**config.mk**
```make
export PLATFORM = asap7
export DESIGN_NAME = lutram_arbiter
export DESIGN_NICKNAME = d
export VERILOG_FILES = /design/src/rtl/lutram_arb_pkg.sv /design/src/rtl/rr_arbiter.sv /design/src/rtl/lutram_arbiter.sv
export SDC_FILE = /design/constraint.sdc
export NUM_CORES = 1
export LEC_CHECK = 0
export BUFFER_PORTS_ARGS = -buffer_cell BUFx2_ASAP7_75t_R
export CAP_MARGIN = 20
export CORE_MARGIN = 1
export CORE_UTILIZATION = 45
export CORNER = BC
export CTS_CLUSTER_SIZE = 12
export DETAILED_ROUTE_END_ITERATION = 8
export PLACE_DENSITY_LB_ADDON = 0.12
export SETUP_SLACK_MARGIN = 2.0
export SKIP_CTS_REPAIR_TIMING = 1
export SLEW_MARGIN = 10
export SYNTH_ARGS = -nofsm -noshare
export SYNTH_HDL_FRONTEND = slang
export SYNTH_SLANG_ARGS = --single-unit
```
**constraint.sdc**
```tcl
# times in ps, capacitances in fF
create_clock -name clk -period 180 [get_ports clk]
set_clock_uncertainty 15 [all_clocks]
set_input_delay 9 -clock clk [delete_from_list [all_inputs] [get_ports clk]]
set_output_delay 9 -clock clk [all_outputs]
set_load 2 [all_outputs]
```
**src/rtl/lutram_arb_pkg.sv**
```systemverilog
// Shared types and constants for the LUTRAM arbiter: FSM encoding, stats width, clog2 helper.
package lutram_arb_pkg;

  typedef enum logic [1:0] {
    StInit  = 2'd0,
    StClear = 2'd1,
    StRun   = 2'd2
  } state_e;

  localparam int unsigned StatsWidth = 16;

  // Minimum of 1 so a 1-requester index still has a legal width.
  function automatic int unsigned clog2(input int unsigned n);
    int unsigned r;
    r = 1;
    for (int unsigned i = 1; i < 32; i++) begin
      if ((32'd1 << i) < n) r = i + 1;
    end
    return r;
  endfunction

endpackage

```
**src/rtl/rr_arbiter.sv**
```systemverilog
// Round-robin arbiter: combinational one-hot grant searching upward from a rotating pointer.
module rr_arbiter
  import lutram_arb_pkg::*;
#(
  parameter int unsigned NUM_REQ = 2,
  localparam int unsigned IdxW   = clog2(NUM_REQ)
) (
  input  logic               clk,
  input  logic               rst,
  input  logic               i_en,
  input  logic [NUM_REQ-1:0] i_valid,
  output logic [NUM_REQ-1:0] o_grant,
  output logic [IdxW-1:0]    o_idx,
  output logic               o_any
);

  logic [IdxW-1:0] r_ptr;
  logic [IdxW-1:0] w_j;

  always_comb begin
    o_grant = '0;
    o_idx   = '0;
    o_any   = 1'b0;
    w_j     = '0;
    if (i_en) begin
      for (int unsigned k = 0; k < NUM_REQ; k++) begin
        w_j = IdxW'((32'(r_ptr) + k) % NUM_REQ);
        if (!o_any && i_valid[w_j]) begin
          o_any      = 1'b1;
          o_idx      = w_j;
          o_grant[w_j] = 1'b1;
        end
      end
    end
  end

  always_ff @(posedge clk) begin
    if (rst) begin
      r_ptr <= '0;
    end else if (o_any) begin
      r_ptr <= (32'(o_idx) == NUM_REQ - 1) ? '0 : o_idx + 1'b1;
    end
  end

endmodule

```
**src/rtl/lutram_arbiter.sv**
```systemverilog
// Shares one single-port async-read LUTRAM between requesters after a mandatory clear pass.
// Optional per-requester grant / contention counters under LUTRAM_ARB_STATS_EN.
module lutram_arbiter
  import lutram_arb_pkg::*;
#(
  parameter int unsigned NUM_REQ = 2,
  parameter int unsigned A_WIDTH = 8,
  parameter int unsigned D_WIDTH = 1
) (
  input  logic                         clk,
  input  logic                         rst,
  input  logic [NUM_REQ-1:0]           i_req_valid,
  input  logic [NUM_REQ-1:0]           i_req_we,
  input  logic [NUM_REQ*A_WIDTH-1:0]   i_req_addr,
  input  logic [NUM_REQ*D_WIDTH-1:0]   i_req_wdata,
  output logic [NUM_REQ-1:0]           o_req_ready,
  output logic [NUM_REQ-1:0]           o_rsp_valid,
  output logic [D_WIDTH-1:0]           o_rsp_rdata,
  output logic                         o_init_done,
  output logic                         o_ram_we,
  output logic [A_WIDTH-1:0]           o_ram_a,
  output logic [D_WIDTH-1:0]           o_ram_d,
`ifdef LUTRAM_ARB_STATS_EN
  output logic [NUM_REQ*StatsWidth-1:0] o_stat_grants,
  output logic [StatsWidth-1:0]         o_stat_stalls,
`endif
  input  logic [D_WIDTH-1:0]           i_ram_o
);

  localparam int unsigned IdxW = clog2(NUM_REQ);

  state_e               r_state, w_state_next;
  logic [A_WIDTH-1:0]   r_cnt;
  logic [NUM_REQ-1:0]   r_rsp_valid;
  logic [D_WIDTH-1:0]   r_rsp_rdata;
  logic                 w_run, w_any, w_sel_we, w_rd_grant;
  logic [NUM_REQ-1:0]   w_grant;
  logic [IdxW-1:0]      w_idx;
  logic [A_WIDTH-1:0]   w_sel_addr;
  logic [D_WIDTH-1:0]   w_sel_wdata;

  assign w_run = (r_state == StRun);

  rr_arbiter #(
    .NUM_REQ(NUM_REQ)
  ) u_rr (
    .clk    (clk),
    .rst    (rst),
    .i_en   (w_run),
    .i_valid(i_req_valid),
    .o_grant(w_grant),
    .o_idx  (w_idx),
    .o_any  (w_any)
  );

  assign w_sel_we    = i_req_we[w_idx];
  assign w_sel_addr  = i_req_addr[32'(w_idx)*A_WIDTH +: A_WIDTH];
  assign w_sel_wdata = i_req_wdata[32'(w_idx)*D_WIDTH +: D_WIDTH];
  assign w_rd_grant  = w_any && !w_sel_we;

  always_comb begin
    w_state_next = r_state;
    unique case (r_state)
      StInit:  w_state_next = StClear;
      StClear: if (r_cnt == '1) w_state_next = StRun;
      StRun:   w_state_next = StRun;
      default: w_state_next = StInit;
    endcase
  end

  always_ff @(posedge clk) begin
    if (rst) begin
      r_state <= StInit;
      r_cnt   <= '0;
    end else begin
      r_state <= w_state_next;
      // Counter wraps to 0 on the final clear write; it is unused once in RUN.
      if (r_state == StInit)       r_cnt <= '0;
      else if (r_state == StClear) r_cnt <= r_cnt + 1'b1;
    end
  end

  always_comb begin
    o_ram_we = 1'b0;
    o_ram_a  = '0;
    o_ram_d  = '0;
    if (r_state == StClear) begin
      o_ram_we = 1'b1;
      o_ram_a  = r_cnt;
    end else if (w_any) begin
      o_ram_we = w_sel_we;
      o_ram_a  = w_sel_addr;
      if (w_sel_we) o_ram_d = w_sel_wdata;
    end
  end

  // Async-read RAM output is captured on the read-grant edge: 1-cycle response latency.
  always_ff @(posedge clk) begin
    if (rst) begin
      r_rsp_valid <= '0;
      r_rsp_rdata <= '0;
    end else begin
      r_rsp_valid <= w_rd_grant ? w_grant : '0;
      if (w_rd_grant) r_rsp_rdata <= i_ram_o;
    end
  end

  assign o_req_ready = w_grant;
  assign o_rsp_valid = r_rsp_valid;
  assign o_rsp_rdata = r_rsp_rdata;
  assign o_init_done = w_run;

`ifdef LUTRAM_ARB_STATS_EN
  logic [NUM_REQ*StatsWidth-1:0] r_stat_grants;
  logic [StatsWidth-1:0]         r_stat_stalls;

  always_ff @(posedge clk) begin
    if (rst) begin
      r_stat_grants <= '0;
      r_stat_stalls <= '0;
    end else begin
      for (int unsigned i = 0; i < NUM_REQ; i++) begin
        if (w_grant[i] && r_stat_grants[i*StatsWidth +: StatsWidth] != '1) begin
          r_stat_grants[i*StatsWidth +: StatsWidth] <=
              r_stat_grants[i*StatsWidth +: StatsWidth] + 1'b1;
        end
      end
      if (w_run && $countones(i_req_valid) > 1 && r_stat_stalls != '1) begin
        r_stat_stalls <= r_stat_stalls + 1'b1;
      end
    end
  end

  assign o_stat_grants = r_stat_grants;
  assign o_stat_stalls = r_stat_stalls;
`else
  // Statistics disabled: no counters are built.
`endif

endmodule

```
==> run_results.csv, run 1 <==
group,metric,value,unit
outcome,status,"finished with violations",
outcome,violations,"setup timing",
hold_path,min_from,"i_ram_o",
setup_path,worst-r2r-setup-slack,2,ps
detailed_routing,wl_m4,33,µm
floorplan,pin_count,41,
timing,min_period,217.5,ps
synthesis,yosysTopAreaCellShare,28.96,%
layout,multi_input_area,8.602,µm²
setup_path,end_kind,"primary output",
timing,slew_viol_final,0,
detailed_routing,m3_length,168,µm
layout,layout_common_cells,"BUFx2, BUFx3, INVx1, DFFHQNx1, AO21x1",
detailed_routing,drt_pass1_iterations,2,
detailed_routing,postRouteAntennaNets,0,
detailed_routing,wl,350,µm
synthesis,ys_types,30,
detailed_routing,dr.max_layer_used,"M5",
setup_path,cp-start-kind,"flop",
setup_path,cp-startpoint,"r_state[0]",
synthesis,yosys_warnings,1,
placed_design,hpwlAfterDp,273.9,µm
clock_network,insertion_delay,32,ps
timing,rsz0062_at_grt,"true",
floorplan,num_rows,20,
layout,seq_area,4.082,µm²
placed_design,portBuffers,40,
run,maxCapViolCount,0,
placed_design,placed_area,18.91,µm²
synthesis,synth_area_leaders,"DFFHQNx1, AND5x1, AO21x1",
detailed_routing,drtIter0Drc,24,
floorplan,initial_utilization,46.94,%
grt,grt_usage,7.367,%
detailed_routing,via_count,1382,
layout,antenna_cells,0,
synthesis,syn_inst,117,
hold_path,hold_path.class,"input port to flop",
synthesis,synth-seq-cells,14,
setup_path,rr_startpoint,"r_state[0]",
setup_path,crit_arrival,193,ps
grt,grt_pass1_vias,1354,
power_and_ir_drop,ir_drop,6.105,mV
detailed_routing,wl_m2,127,µm
synthesis,synth_seq_area_share,28.96,%
timing,timing.final.ws_setup,-37.48,ps
timing,slew_headroom,90.17,%
clock_network,cts.clk_slew.worst_paths,20,ps
synthesis,syn_nets,142,
floorplan,coreArea,30.03,µm²
placed_design,gp_congestion,0.4904,
clock_network,cts.sink_count,14,
clock_network,clockBufferDepth,2,
timing,setup_tns,-362.6,ps
detailed_routing,drc_errors,0,
timing,period_share,120.8,%
clock_network,cts_buffers,3,
grt,grt_max_degree,17,
floorplan,fp.dieW,7.597,µm
layout,fin_nets,206,
layout,nFillCells,181,
layout,area_growth,45.19,%
timing,setup_violations,11,
synthesis,netlist.top_cell.by_area,"DFFHQNx1",
clock_network,cts_tree,"built",
setup_path,crit_fanout,8,
layout,final_util,68.16,%
layout,drive_above_1_share,51.67,%
floorplan,die_h,7.597,µm
setup_path,critPathRequiredTime,156,ps
power_and_ir_drop,power_leakage,14.05,nW
detailed_routing,viasPerCell,6.282,
clock_network,htreeDepth,1,
power_and_ir_drop,power_density,11610,nW/µm²
grt,grt_pass1_wl,554,µm
setup_path,critPathKind,"flop to primary output",
timing,max_freq,4598,MHz
detailed_routing,routedWlPerCell,1.591,µm
layout,mostFrequentLayoutCell,"BUFx2",
clock_network,root_buffer,"BUFx2",
timing,worst_pin_slew,31.46,ps
synthesis,synth_area,14.10,µm²
floorplan,die_area,57.71,µm²
timing,hold_viol_final,0,
grt,grt_overflow,0,
layout,final_area,20.47,µm²
synthesis,avgSynthCellArea,0.1205,µm²
## layer usage
metal	vias up	track usage, %
M1	562	-
M2	705	14.62
M3	90	15.04
M4	25	2.708
M5	0	3.712
M6	0	0
M7	-	0
## cells in the mapped netlist, drive strengths merged
cell	count
DFFHQN	14
BUF	8
OR2	1
AO32	8
AO21	11
INV	17
OR5	2
NOR3	1
AOI221	1
AOI21	2
OAI21	2
OR3	5
AND4	1
AO211	1
OA21	4
AND2	6
AND5	10
OA211	1
OR4	4
XNOR2	3
AND3	9
NOR2	1
NAND2	5
## report_power, final
part / switching, mW / total [mW] / internal [mW]
Clock: 0.0413 / 0.0772 / 0.0359
Combinational: 0.0187 / 0.0423 / 0.0236
Sequential: 0.000989 / 0.118 / 0.117
Total: 0.0609 / 0.238 / 0.177
## critical path: stages, from the launching register on
cell,delay [ps]
DFFHQNx1,46
INVx2,8
OR4x2,38
BUFx6f,18
AO21x1,15
AO32x1,22
BUFx3,14
## path summary, 6_finish.rpt
check | end | depth (start not counted)
min | o_rsp_rdata | 5
min reg2reg | o_rsp_rdata | 1
max | o_ram_a[0] | 6
max reg2reg | o_rsp_valid[0] | 6
## stage by stage
stage               power (mW)  std cells  worst slack, ps  hold WS (ps)
floorplan               0.1419        117          -0.8757        -11.27
global placement        0.1593        204          -0.5609         5.155
detailed placement      0.1596        204           -2.444         4.998
CTS                     0.2335        208           -40.33        -31.86
global route            0.2429        220           -42.99         2.254
finish                  0.2377        220           -37.48         1.983
## kinds of logic after synthesis
| logic type | after synthesis | share of synthesized area (%) |
|---|---|---|
| AOI/OAI and AO/OA | 30 | 23.58 |
| xor gates and xnor gates | 3 | 3.413 |
| buffers and inverters | 25 | 10.44 |
| DFF | 14 | 28.96 |
| and+or+nand+nor | 45 | 33.61 |
## state kept, by name (all words and copies together), names as in the netlist
name and cells:
r_state 2, r_cnt 8, u_rr.r_ptr 1, o_rsp_rdata 1, o_rsp_valid 2
## layout make-up
cell class	instances	area share, %
sequential	14	19.94
multi-input combinational	78	42.02
inverter	17	3.775
timing repair buffer	67	26.92
clock buffer	4	1.638
tap	40	5.698
Note: power is estimated with default switching activity, not from simulation.
==> inputs of run 2 (changes only) <==
CORE_UTILIZATION = 44   (was 45)
SYNTH_HIERARCHICAL = 1   (was unset)
SYNTH_MINIMUM_KEEP_SIZE = 0   (was unset)
==> run_results.csv, run 2 <==
group,metric,value,unit
outcome,status,"finished with violations",
outcome,violations,"setup timing",
clock_network,cts.sink_count,14,
synthesis,yosysTopAreaCellShare,31.43,%
setup_path,cp-start-kind,"flop",
synthesis,syn_nets,131,
layout,drive_above_1_share,60.57,%
grt,grt_pass1_wl,483,µm
floorplan,initial_utilization,46.90,%
setup_path,crit_fanout,5,
layout,regMostFlops,"r_cnt",
detailed_routing,drt_pass1_iterations,3,
power_and_ir_drop,switching_share,25.03,%
floorplan,fp.dieW,7.433,µm
grt,grt_max_degree,9,
clock_network,cts.clk_slew.worst_paths,20,ps
layout,area_growth,56.00,%
power_and_ir_drop,p_int,173.7,µW
synthesis,synth_seq_area_share,31.43,%
timing,slew_viol_final,0,
run,maxCapViolCount,0,
synthesis,netlist.top_cell.by_area,"DFFHQNx1",
detailed_routing,wl_m2,126,µm
synthesis,syn_inst,106,
timing,slew_headroom,87.28,%
floorplan,die_h,7.433,µm
synthesis,synth-seq-cells,14,
timing,period_share,121.4,%
detailed_routing,m3_length,135,µm
floorplan,pin_count,41,
layout,multi_input_area,8.252,µm²
clock_network,cts_tree,"built",
clock_network,insertion_delay,32,ps
clock_network,cts_buffers,3,
detailed_routing,wl,304,µm
synthesis,synth_area,12.99,µm²
power_and_ir_drop,clockPowerShare,32.7,%
clock_network,clockBufferDepth,2,
detailed_routing,via_count,1218,
clock_network,htreeDepth,1,
layout,layout_common_cells,"BUFx2, BUFx3, DFFHQNx1, AND2x2, AOI21x1",
synthesis,avgSynthCellArea,0.1226,µm²
timing,setup_violations,12,
power_and_ir_drop,power_frac_comb,16.4,%
synthesis,synth_area_leaders,"DFFHQNx1, AND2x2, OAI22x1",
setup_path,crit_arrival,195,ps
detailed_routing,postRouteAntennaNets,0,
layout,mostFrequentLayoutCell,"BUFx2",
layout,nFillCells,152,
power_and_ir_drop,seqPwrFrac,50.9,%
setup_path,worst-r2r-setup-slack,0.6,ps
placed_design,hpwlAfterDp,246,µm
timing,setup_tns,-378.2,ps
detailed_routing,wl_m4,25,µm
synthesis,ys_types,20,
detailed_routing,drc_errors,0,
hold_path,hold_path.class,"input port to flop",
power_and_ir_drop,power_leakage,14.67,nW
power_and_ir_drop,p_switching,58.00,µW
setup_path,critPathRequiredTime,156,ps
clock_network,root_buffer,"BUFx2",
power_and_ir_drop,power_density,11430,nW/µm²
detailed_routing,drtIter0Drc,17,
floorplan,die_area,55.25,µm²
grt,grt_overflow,0,
layout,seq_area,4.097,µm²
setup_path,end_kind,"primary output",
floorplan,coreArea,27.70,µm²
detailed_routing,viasPerCell,5.718,
layout,final_util,73.16,%
timing,timing.final.ws_setup,-38.51,ps
layout,largest_reg_flops,8,
synthesis,yosys_warnings,33,
placed_design,gp_congestion,0.5047,
synthesis,synthArstFlopShare,0,%
timing,min_period,218.5,ps
grt,grt_pass1_vias,1153,
grt,grt_usage,6.481,%
placed_design,portBuffers,40,
timing,max_freq,4576,MHz
timing,hold_viol_final,0,
floorplan,num_rows,19,
setup_path,critPathKind,"flop to primary output",
power_and_ir_drop,finalPower,231.7,µW
layout,fin_nets,201,
detailed_routing,routedWlPerCell,1.427,µm
detailed_routing,dr.max_layer_used,"M5",
synthesis,synth_commonest_cells,"AND2x2, DFFHQNx1, AOI21x1, INVx1, AND3x1",
timing,worst_pin_slew,40.70,ps
layout,antenna_cells,0,
power_and_ir_drop,ir_drop,5.436,mV
timing,rsz0062_at_grt,"true",
synthesis,ys.flop_type,"DFFHQNx1",
run 2: per-layer routing:
metal  up-vias  track usage [%]
M7           -                0
M6           0                0
M5           0            3.030
M4          23            2.826
M3          62            11.28
M2         626            14.84
M1         507                -
run 2: cells by family (layout without fill, tap and decap cells):
group,count (synthesis),in the layout,share of synthesized area (%)
flops,14,14,31.43
simple gates,40,40,27.95
compound gates,34,34,30.86
xor+xnor,2,2,2.469
buf+inv,16,85,7.295
run 2: final cells by class:
cell class	count	area share, %
sequential	14	20.22
tap	38	5.468
clock buffer	4	1.655
multi-input combinational	76	40.72
timing repair buffer	71	29.42
inverter	10	2.518
run 2: stage by stage:
step / hold slack, ps / setup slack [ps] / area [µm²] / std cells
after floorplan: -1.672 / -31.73 / 13.38 / 106
after global placement: 11.31 / -13.95 / 18.66 / 198
after detailed placement: 11.69 / -18.69 / 18.66 / 198
after CTS: -24.31 / -55.32 / 19.00 / 202
after global routing: 1.158 / -43.00 / 20.27 / 213
final: 1.552 / -38.51 / 20.27 / 213
run 2: power groups by stage:
stage	sequential (mW)	combinational, mW	clock (mW)
global route	0.118	0.0396	0.0797
detailed placement	0.122	0.0340	0
finish	0.118	0.0380	0.0758
CTS	0.118	0.0342	0.0759
global placement	0.122	0.0337	0
floorplan	0.123	0.0163	0
run 2: final timing paths:
| check | start | to | cells after the start |
|---|---|---|---|
| setup / recovery | r_state[1] | o_ram_d | 7 |
| hold / removal | i_req_valid[0] | u_rr/r_ptr | 4 |
| setup reg to reg | r_state[1] | o_rsp_valid[0] | 7 |
| hold reg to reg | o_rsp_rdata | o_rsp_rdata | 3 |
run 2: worst max-delay path, stage by stage, from the launching register on:
cell and delay, ps:
DFFHQNx2 48, INVx3 8, AND2x4 15, AND3x4 24
AND2x4 16, AO21x1 14, AND4x1 22, BUFx3 15
==> inputs of run 3 (changes only) <==
--- a/config.mk
+++ b/config.mk
@@ -10,3 +10,3 @@
 export CORE_MARGIN = 1
-export CORE_UTILIZATION = 44
+export CORE_UTILIZATION = 40
 export CORNER = BC
==> constraint.sdc (replaced) <==
# times in ps, capacitances in fF
create_clock -name clk -period 180 [get_ports clk]
set_clock_uncertainty 15 [all_clocks]
set_input_delay 18 -clock clk [delete_from_list [all_inputs] [get_ports clk]]
set_output_delay 18 -clock clk [all_outputs]
set_load 2 [all_outputs]
==> run_results.csv, run 3 (same netlist as run 2, synthesis figures left out) <==
group,metric,value,unit
clock_network,clockBufferDepth,2,
layout,largest_reg_flops,8,
detailed_routing,drtIter0Drc,0,
detailed_routing,via_count,1179,
timing,setup_violations,14,
floorplan,initial_utilization,42.43,%
clock_network,root_buffer,"BUFx2",
detailed_routing,drt_pass1_iterations,1,
detailed_routing,wl_m2,129,µm
placed_design,gp_congestion,0.4884,
placed_design,placed_area,18.69,µm²
clock_network,cts_tree,"built",
detailed_routing,viasPerCell,5.561,
detailed_routing,routedWlPerCell,1.377,µm
layout,fin_nets,198,
hold_path,min_from,"i_ram_o",
setup_path,cp-start-kind,"flop",
layout,mostFrequentLayoutCell,"BUFx2",
setup_path,end_kind,"primary output",
timing,hold_viol_final,0,
setup_path,critPathKind,"flop to primary output",
detailed_routing,m3_length,124,µm
setup_path,critPathRequiredTime,147,ps
power_and_ir_drop,ir_drop,5.052,mV
layout,area_growth,56.56,%
grt,grt_usage,5.699,%
layout,regMostFlops,"r_cnt",
clock_network,insertion_delay,31,ps
hold_path,hold_path.class,"input port to flop",
detailed_routing,wl_m4,21,µm
clock_network,cts.sink_count,14,
setup_path,cp_slowest_cell,"DFFHQNx2",
power_and_ir_drop,finalPower,230.9,µW
timing,period_share,130.3,%
layout,drive_above_1_share,59.30,%
outcome,violations,"setup timing",
timing,rsz0062_at_grt,"true",
timing,min_period,234.6,ps
outcome,status,"finished with violations",
power_and_ir_drop,power_leakage,14.86,nW
floorplan,die_area,59.26,µm²
placed_design,hpwlAfterDp,230.5,µm
setup_path,slowest_delay,48,ps
setup_path,worstPathCellList,"INVx3 > AND2x4 > AND3x4 > BUFx6f > BUFx3 > AND2x2 > AOI21x1 > OAI22x1 > BUFx3",
run,maxCapViolCount,0,
clock_network,cts_buffers,3,
floorplan,coreArea,30.62,µm²
clock_network,cts.clk_slew.worst_paths,19,ps
layout,antenna_cells,0,
layout,final_area,20.34,µm²
power_and_ir_drop,power_density,11350,nW/µm²
placed_design,portBuffers,40,
timing,worst_pin_slew,37.97,ps
setup_path,rr_startpoint,"r_state[1]",
timing,max_freq,4263,MHz
floorplan,fp.dieW,7.698,µm
layout,layout_common_cells,"BUFx2, BUFx3, DFFHQNx1, AOI21x1, AND2x2",
timing,timing.final.ws_setup,-54.55,ps
floorplan,die_h,7.698,µm
detailed_routing,drc_errors,0,
timing,slew_viol_final,0,
setup_path,cp-startpoint,"r_state[1]",
grt,grt_overflow,0,
clock_network,htreeDepth,1,
grt,grt_max_degree,12,
grt,grt_pass1_vias,1095,
floorplan,pin_count,41,
detailed_routing,postRouteAntennaNets,0,
detailed_routing,wl,292,µm
setup_path,crit_fanout,7,
timing,slew_headroom,88.13,%
setup_path,cp_common_cell,"BUFx3",
floorplan,num_rows,20,
setup_path,crit_arrival,202,ps
grt,grt_pass1_wl,441,µm
[run 3: per-stage QoR]
stage                     utilization, %  worst slack [ps]  TNS (ps)  hold slack, ps  cells
after floorplan                        -            -31.73    -251.5           7.328    106
after global placement             61.05            -23.15    -239.5           20.26    199
after detailed placement           61.05            -25.77    -255.5           20.48    199
after CTS                          62.14            -62.88    -625.0          -15.53    203
after global routing               66.43            -61.03    -652.5          0.8000    212
final                              66.43            -54.55    -576.5          0.9980    212
[run 3: path summary, 6_finish.rpt]
kind | to | slack [ps] | depth (start not counted)
setup / recovery | o_ram_a[3] | -55 | 9
hold / removal | o_rsp_rdata | 1 | 3
setup reg to reg | o_rsp_rdata | -17 | 9
hold reg to reg | o_rsp_rdata | 41 | 3
[run 3: cell type report]
type | count | area (µm²)
Clock buffer | 4 | 0.3353
Timing Repair Buffer | 68 | 5.890
Inverter | 10 | 0.4811
Fill cell | 155 | 10.28
Tap cell | 40 | 1.166
Multi-Input combinational cell | 76 | 8.369
Sequential cell | 14 | 4.097
[run 3: worst max-delay path: cells and delay by family (launching register included)]
| family | cells | cell delay (ps) |
|---|---|---|
| AOI/OAI and AO/OA | 2 | 20 |
| buffers and inverters | 4 | 51 |
| DFF | 1 | 48 |
| and+or+nand+nor | 3 | 49 |
[run 3: report_power, final]
group	switching (mW)	internal (mW)
Sequential	0.000672	0.117
Combinational	0.0173	0.0198
Clock	0.0399	0.0359
Total	0.0579	0.173
[run 3: metal layers]
metal | track usage [%] | share of wire (%) | vias to the layer above
M5 | 3.391 | 5.5 | 0
M3 | 8.999 | 42 | 52
M4 | 1.979 | 7.2 | 24
M1 | - | - | 501
M7 | 0 | 0 | -
M2 | 13.93 | 44 | 602
M6 | 0 | 0 | 0
